### src/rtl/multicycle_core_if.sv
// Instruction fetch, writeback and status bundle for multicycle_core.
// The master side is the core; the slave side is ROM plus observer.
interface multicycle_core_if #(
    parameter int DW = 8,
    parameter int PW = 8
);
    logic          en;
    logic [PW-1:0] imem_addr;
    logic [15:0]   imem_data;
    logic          wb_en;
    logic [2:0]    wb_addr;
    logic [DW-1:0] wb_data;
    logic          halted;

    modport master (
        input  en,
        input  imem_data,
        output imem_addr,
        output wb_en,
        output wb_addr,
        output wb_data,
        output halted
    );

    modport slave (
        output en,
        output imem_data,
        input  imem_addr,
        input  wb_en,
        input  wb_addr,
        input  wb_data,
        input  halted
    );
endinterface

### src/rtl/multicycle_core.sv
// Multi-cycle register CPU core: FETCH/DECODE/EXEC/WRITE/BRANCH/HALT.
// 16-bit instructions, 8 x DW register file, run-enable freeze.
module multicycle_core #(
    parameter int DW = 8,
    parameter int PW = 8
) (
    input  logic               clk,
    input  logic               rst,
    multicycle_core_if.master  bus
);
    typedef enum logic [2:0] {
        S_FETCH,
        S_DECODE,
        S_EXEC,
        S_WRITE,
        S_BRANCH,
        S_HALT
    } state_t;

    localparam logic [2:0] OP_MUL  = 3'b000;
    localparam logic [2:0] OP_XNOR = 3'b001;
    localparam logic [2:0] OP_MOV  = 3'b010;
    localparam logic [2:0] OP_ADD  = 3'b011;
    localparam logic [2:0] OP_LDI  = 3'b100;
    localparam logic [2:0] OP_BNZ  = 3'b101;
    localparam logic [2:0] OP_SUB  = 3'b110;
    localparam logic [2:0] OP_HALT = 3'b111;

    state_t        state;
    logic [PW-1:0] pc;
    logic [15:0]   ir;
    logic [DW-1:0] a;
    logic [DW-1:0] b;
    logic [DW-1:0] result;
    logic [DW-1:0] regs [8];
    logic          halted_q;

    logic [2:0]    op;
    logic [2:0]    rd;
    logic [2:0]    rs1;
    logic [2:0]    rs2;
    logic [7:0]    imm;
    logic [DW-1:0] alu;

    assign op  = ir[15:13];
    assign rd  = ir[12:10];
    assign rs1 = ir[9:7];
    assign rs2 = ir[6:4];
    assign imm = ir[7:0];

    always_comb begin
        alu = '0;
        unique case (op)
            OP_MUL:  alu = a * b;
            OP_XNOR: alu = ~(a ^ b);
            OP_MOV:  alu = b;
            OP_ADD:  alu = a + b;
            OP_SUB:  alu = a - b;
            default: alu = '0;
        endcase
    end

    // A write only retires while enabled, so the pulse follows en.
    assign bus.wb_en     = (state == S_WRITE) && bus.en;
    assign bus.wb_addr   = rd;
    assign bus.wb_data   = result;
    assign bus.imem_addr = pc;
    assign bus.halted    = halted_q;

    always_ff @(posedge clk or posedge rst) begin
        if (rst) begin
            state    <= S_FETCH;
            pc       <= '0;
            ir       <= '0;
            a        <= '0;
            b        <= '0;
            result   <= '0;
            halted_q <= 1'b0;
            for (int i = 0; i < 8; i++) begin
                regs[i] <= '0;
            end
        end else if (bus.en) begin
            unique case (state)
                S_FETCH: begin
                    ir    <= bus.imem_data;
                    pc    <= pc + 1'b1;
                    state <= S_DECODE;
                end
                S_DECODE: begin
                    a <= (op == OP_BNZ) ? regs[rd] : regs[rs1];
                    b <= regs[rs2];
                    unique case (op)
                        OP_LDI: begin
                            result <= DW'(imm);
                            state  <= S_WRITE;
                        end
                        OP_BNZ:  state <= S_BRANCH;
                        OP_HALT: begin
                            halted_q <= 1'b1;
                            state    <= S_HALT;
                        end
                        default: state <= S_EXEC;
                    endcase
                end
                S_EXEC: begin
                    result <= alu;
                    state  <= S_WRITE;
                end
                S_WRITE: begin
                    regs[rd] <= result;
                    state    <= S_FETCH;
                end
                S_BRANCH: begin
                    if (a != '0) begin
                        pc <= imm[PW-1:0];
                    end
                    state <= S_FETCH;
                end
                S_HALT: state <= S_HALT;
                default: state <= S_FETCH;
            endcase
        end
    end
endmodule

### src/flat_wrapper.sv
// flat-port wrapper written by rule: the top's interface ports become plain ports
module multicycle_core_flat 
#(
    parameter int DW = 8,
    parameter int PW = 8
)
  (clk, rst, bus_en, bus_imem_data, bus_imem_addr, bus_wb_en, bus_wb_addr, bus_wb_data, bus_halted);
  multicycle_core_if #(.DW(DW), .PW(PW)) bus_i ();
  input  logic clk;
  input  logic rst;
  input wire logic [$bits(bus_i.en)-1:0] bus_en;
  input wire logic [$bits(bus_i.imem_data)-1:0] bus_imem_data;
  output wire logic [$bits(bus_i.imem_addr)-1:0] bus_imem_addr;
  output wire logic [$bits(bus_i.wb_en)-1:0] bus_wb_en;
  output wire logic [$bits(bus_i.wb_addr)-1:0] bus_wb_addr;
  output wire logic [$bits(bus_i.wb_data)-1:0] bus_wb_data;
  output wire logic [$bits(bus_i.halted)-1:0] bus_halted;
  assign bus_i.en = bus_en;
  assign bus_i.imem_data = bus_imem_data;
  assign bus_imem_addr = bus_i.imem_addr;
  assign bus_wb_en = bus_i.wb_en;
  assign bus_wb_addr = bus_i.wb_addr;
  assign bus_wb_data = bus_i.wb_data;
  assign bus_halted = bus_i.halted;
  multicycle_core #(.DW(DW), .PW(PW)) u_core (.clk(clk), .rst(rst), .bus(bus_i));
endmodule
### config.mk
export PLATFORM = asap7
export DESIGN_NAME = multicycle_core_flat
export DESIGN_NICKNAME = d
export VERILOG_FILES = /design/src/rtl/multicycle_core_if.sv /design/src/rtl/multicycle_core.sv /design/src/flat_wrapper.sv
export SDC_FILE = /design/constraint.sdc
export NUM_CORES = 1
export LEC_CHECK = 0
export ABC_AREA = 1
export CORE_ASPECT_RATIO = 1.2
export CORE_MARGIN = 1
export CORE_UTILIZATION = 69
export CORNER = TC
export DETAILED_ROUTE_END_ITERATION = 8
export DONT_BUFFER_PORTS = 1
export GPL_ROUTABILITY_DRIVEN = 0
export GPL_TIMING_DRIVEN = 0
export HOLD_SLACK_MARGIN = 3.0
export PLACE_DENSITY_LB_ADDON = 0.2
export SYNTH_ARGS = -nofsm -noshare
export SYNTH_HDL_FRONTEND = slang
export SYNTH_SLANG_ARGS = --single-unit
### constraint.sdc
# times in ps, capacitances in fF
create_clock -name clk -period 1080 [get_ports clk]
set_input_delay 216 -clock clk [delete_from_list [all_inputs] [get_ports clk]]
set_output_delay 216 -clock clk [all_outputs]
set_load 10 [all_outputs]
==> reports/qor.csv <==
metric,value,unit
switching_power,0.6273,mW
io_buffers,0,
start_util,0.7032,
core_area,185.2,µm²
drcViolationCount,0,
grt_max_degree,47,
die_width,14.54,µm
tns,0,ps
syn_to_final_growth,11.07,%
cts_hold_buf,0,
relSlewSlack,0.4083,
worst_setup_path_end_kind,flop,
power_switching_share,0.4699,
critPathLaunchType,flop,
critPathKind,reg2reg,
m3_wirelength,1.700,mm
vias,9937,
drt-m2-wl,863,µm
htree_num_levels,4,
worst_pin_slew,189.3,ps
cts_setup_buffers,0,
finalCriticalPeriod,643.1,ps
dp_hpwl,2.348,mm
ctsRootBufferMaster,BUFx4,
synth_cell_types,45,
cts_buffers,17,
slew_viol_final,0,
final_nets,1188,
finalHoldViolations,0,
drive_gt1_frac,0.2453,
grt_overflow_total,0,
placementRows,55,
cts_sinks,116,
worstPathArrival,707,ps
cts_tree,built,
grt_pass1_wl,4.648,mm
grt_pass1_vias,8828,
vias_per_cell,7.788,
holdCritPathClass,reg2reg,
synth_area_per_cell,0.1281,µm²
finClkSkew,7.360,ps
yosysSeqAreaShare,0.3376,
final-setup-viol-count,0,
antenna_left,0,
power_leakage,106.1,nW
fin_crit_sh,0.5954,
required,1144,ps
drtIter0Drc,253,
ioPinCount,40,
cts_resized,0,
cap_viol_max_count,0,
synth.ff_latch_count,116,
p_comb_frac,0.686,
floorplan.die_area,247.9,µm²
yosysWarnings,1,
wl,3.056,mm
wl_m4,405,µm
fmaxAchievable,1.555,GHz
fin_total_pwr,1.335,mW
synth.area.top_cells,"DFFASRHQNx1 34%, AO21x1 15%, NAND2x1 8.2%",
ys_async_sr_fraction,1.000,
syn_inst,1017,
rsz0062_at_grt,false,
clk_path_buf_depth,2,
diodes,0,
synth_top_area_share,0.3376,
ir_drop,2.813,mV
syn_area,130.3,µm²
p_per_area,9226,nW/µm²
synthFlopType,DFFASRHQNx1,
wl_per_cell,2.395,µm
drt_pass1_iterations,4,
power.internal,0.7074,mW
clkPwrFrac,0.105,
insertion_delay,87,ps
synth_top_area_cell,DFFASRHQNx1,
cts.reportedPaths.clkPinSlew,15,ps
path_max_fanout,10,
die_h,17.05,µm
pwr-share-seq,0.209,
outcome,finished clean,
grt_usage,0.1516,
-- state kept, by name, indices dropped and copies added, names as in the netlist --
name	flops
u_core.regs	64
u_core.b	8
u_core.ir	16
u_core.state	3
u_core.bus.halted	1
u_core.a	8
u_core.bus.wb_data	8
u_core.bus.imem_addr	8
-- power groups by stage --
stage / clock network (mW) / logic [mW] / registers, mW
floorplan: 0 / 0.820 / 0.268
global placement: 0 / 0.895 / 0.280
detailed placement: 0 / 0.906 / 0.280
CTS: 0.140 / 0.908 / 0.278
global route: 0.144 / 0.946 / 0.282
finish: 0.140 / 0.915 / 0.280
-- cell families after synthesis --
kind of cell,share of synthesized area
xor gates and xnor gates,0.05037
other,0.0003358
buffers and inverters,0.08999
adders and majority gates,0.02507
and+or+nand+nor,0.2021
AOI/OAI and AO/OA,0.2945
DFF,0.3376
-- final timing paths --
kind	from	end	slack [ps]	cells after the start
max in group asynchronous	rst	u_core.a[6]	841	2
min reg2reg	u_core.bus.imem_addr[6]	u_core.bus.imem_addr[6]	61	1
min in group asynchronous	rst	u_core.regs[63]	131	1
max	u_core.a[1]	u_core.bus.wb_data[7]	437	18
min	u_core.bus.imem_addr[6]	u_core.bus.imem_addr[6]	61	1
max reg2reg	u_core.a[1]	u_core.bus.wb_data[7]	437	18
-- cell usage in the layout (no fill, tap or decap), types with 7 or more instances in the layout --
master | netlist | routed
XOR2x2 | 21 | 21
OR3x1 | 16 | 16
AND2x2 | 17 | 17
XOR2x1 | 7 | 7
BUFx6f | 13 | 13
TIEHIx1 | 1 | 116
OAI22x1 | 13 | 13
AND3x1 | 37 | 37
INVx2 | 11 | 11
AOI21x1 | 16 | 16
OA211x2 | 9 | 9
BUFx3 | 14 | 14
XNOR2x2 | 9 | 9
BUFx2 | 41 | 42
AO22x1 | 7 | 7
OAI21x1 | 19 | 19
FAx1 | 16 | 16
AO21x1 | 227 | 227
DFFASRHQNx1 | 116 | 116
BUFx10 | 0 | 17
NOR2x1 | 67 | 67
OA21x2 | 88 | 88
INVx1 | 78 | 77
NAND2x1 | 122 | 122
-- critical path, cell delays in order, from the launching register on --
cell and delay (ps):
DFFASRHQNx1 85, BUFx12f 32, INVx1 16, AO22x1 31
AO32x1 37, FAx1 58, FAx1 69, FAx1 78
NAND2x1 42, NAND2x1 15, OAI21x1 21, INVx1 16
OAI21x1 10, NAND2x1 13, XOR2x1 31, AND2x4 23
OAI21x1 13, OAI21x1 16, NAND2x2 12
-- synth_stat cells (7+ instances only) --
cell type and count:
BUFx6f 13, OAI21x1 19, AO22x1 7, XOR2x2 21, XNOR2x2 9, XOR2x1 7
AND3x1 37, INVx1 78, BUFx3 14, BUFx2 41, NAND2x1 122, AND2x2 17
OA211x2 9, AOI21x1 16, INVx2 11, FAx1 16, OA21x2 88, OAI22x1 13
NOR2x1 67, OR3x1 16, AO21x1 227, DFFASRHQNx1 116
-- metal layers --
metal / share of wire / up-vias / GRT usage
M1: - / 3525 / -
M2: 0.28 / 5454 / 0.3066
M3: 0.56 / 853 / 0.3551
M4: 0.13 / 105 / 0.03589
M5: 0.028 / 0 / 0.03358
M6: 0 / 0 / 0
M7: 0 / - / 0
-- cell type report --
cell class | instances | area [µm²]
multi-input cells | 733 | 74.52
inverters | 91 | 4.228
tie cells | 116 | 5.074
flip-flops and latches | 116 | 43.97
well taps | 110 | 3.208
fillers | 954 | 40.56
clock buffers | 20 | 3.820
clock inverters | 12 | 1.575
plain buffers | 76 | 7.523
repair buffers | 2 | 0.7582
-- metrics by stage --
stage / cell area, µm² / instances / util / hold WS [ps] / worst slack (ps)
3_3_place_gp: 138.5 / 1242 / 0.7477 / 60.55 / 443.5
2_1_floorplan: 135.3 / 1132 / - / 58.68 / 491.3
6_report: 144.7 / 1276 / 0.7810 / 61.13 / 436.9
5_1_grt: 144.7 / 1276 / 0.7810 / 63.28 / 414.9
3_5_place_dp: 139.3 / 1244 / 0.7519 / 61.20 / 438.1
4_1_cts: 144.7 / 1276 / 0.7810 / 60.82 / 438.5
Power figures use the tool's default switching activity.
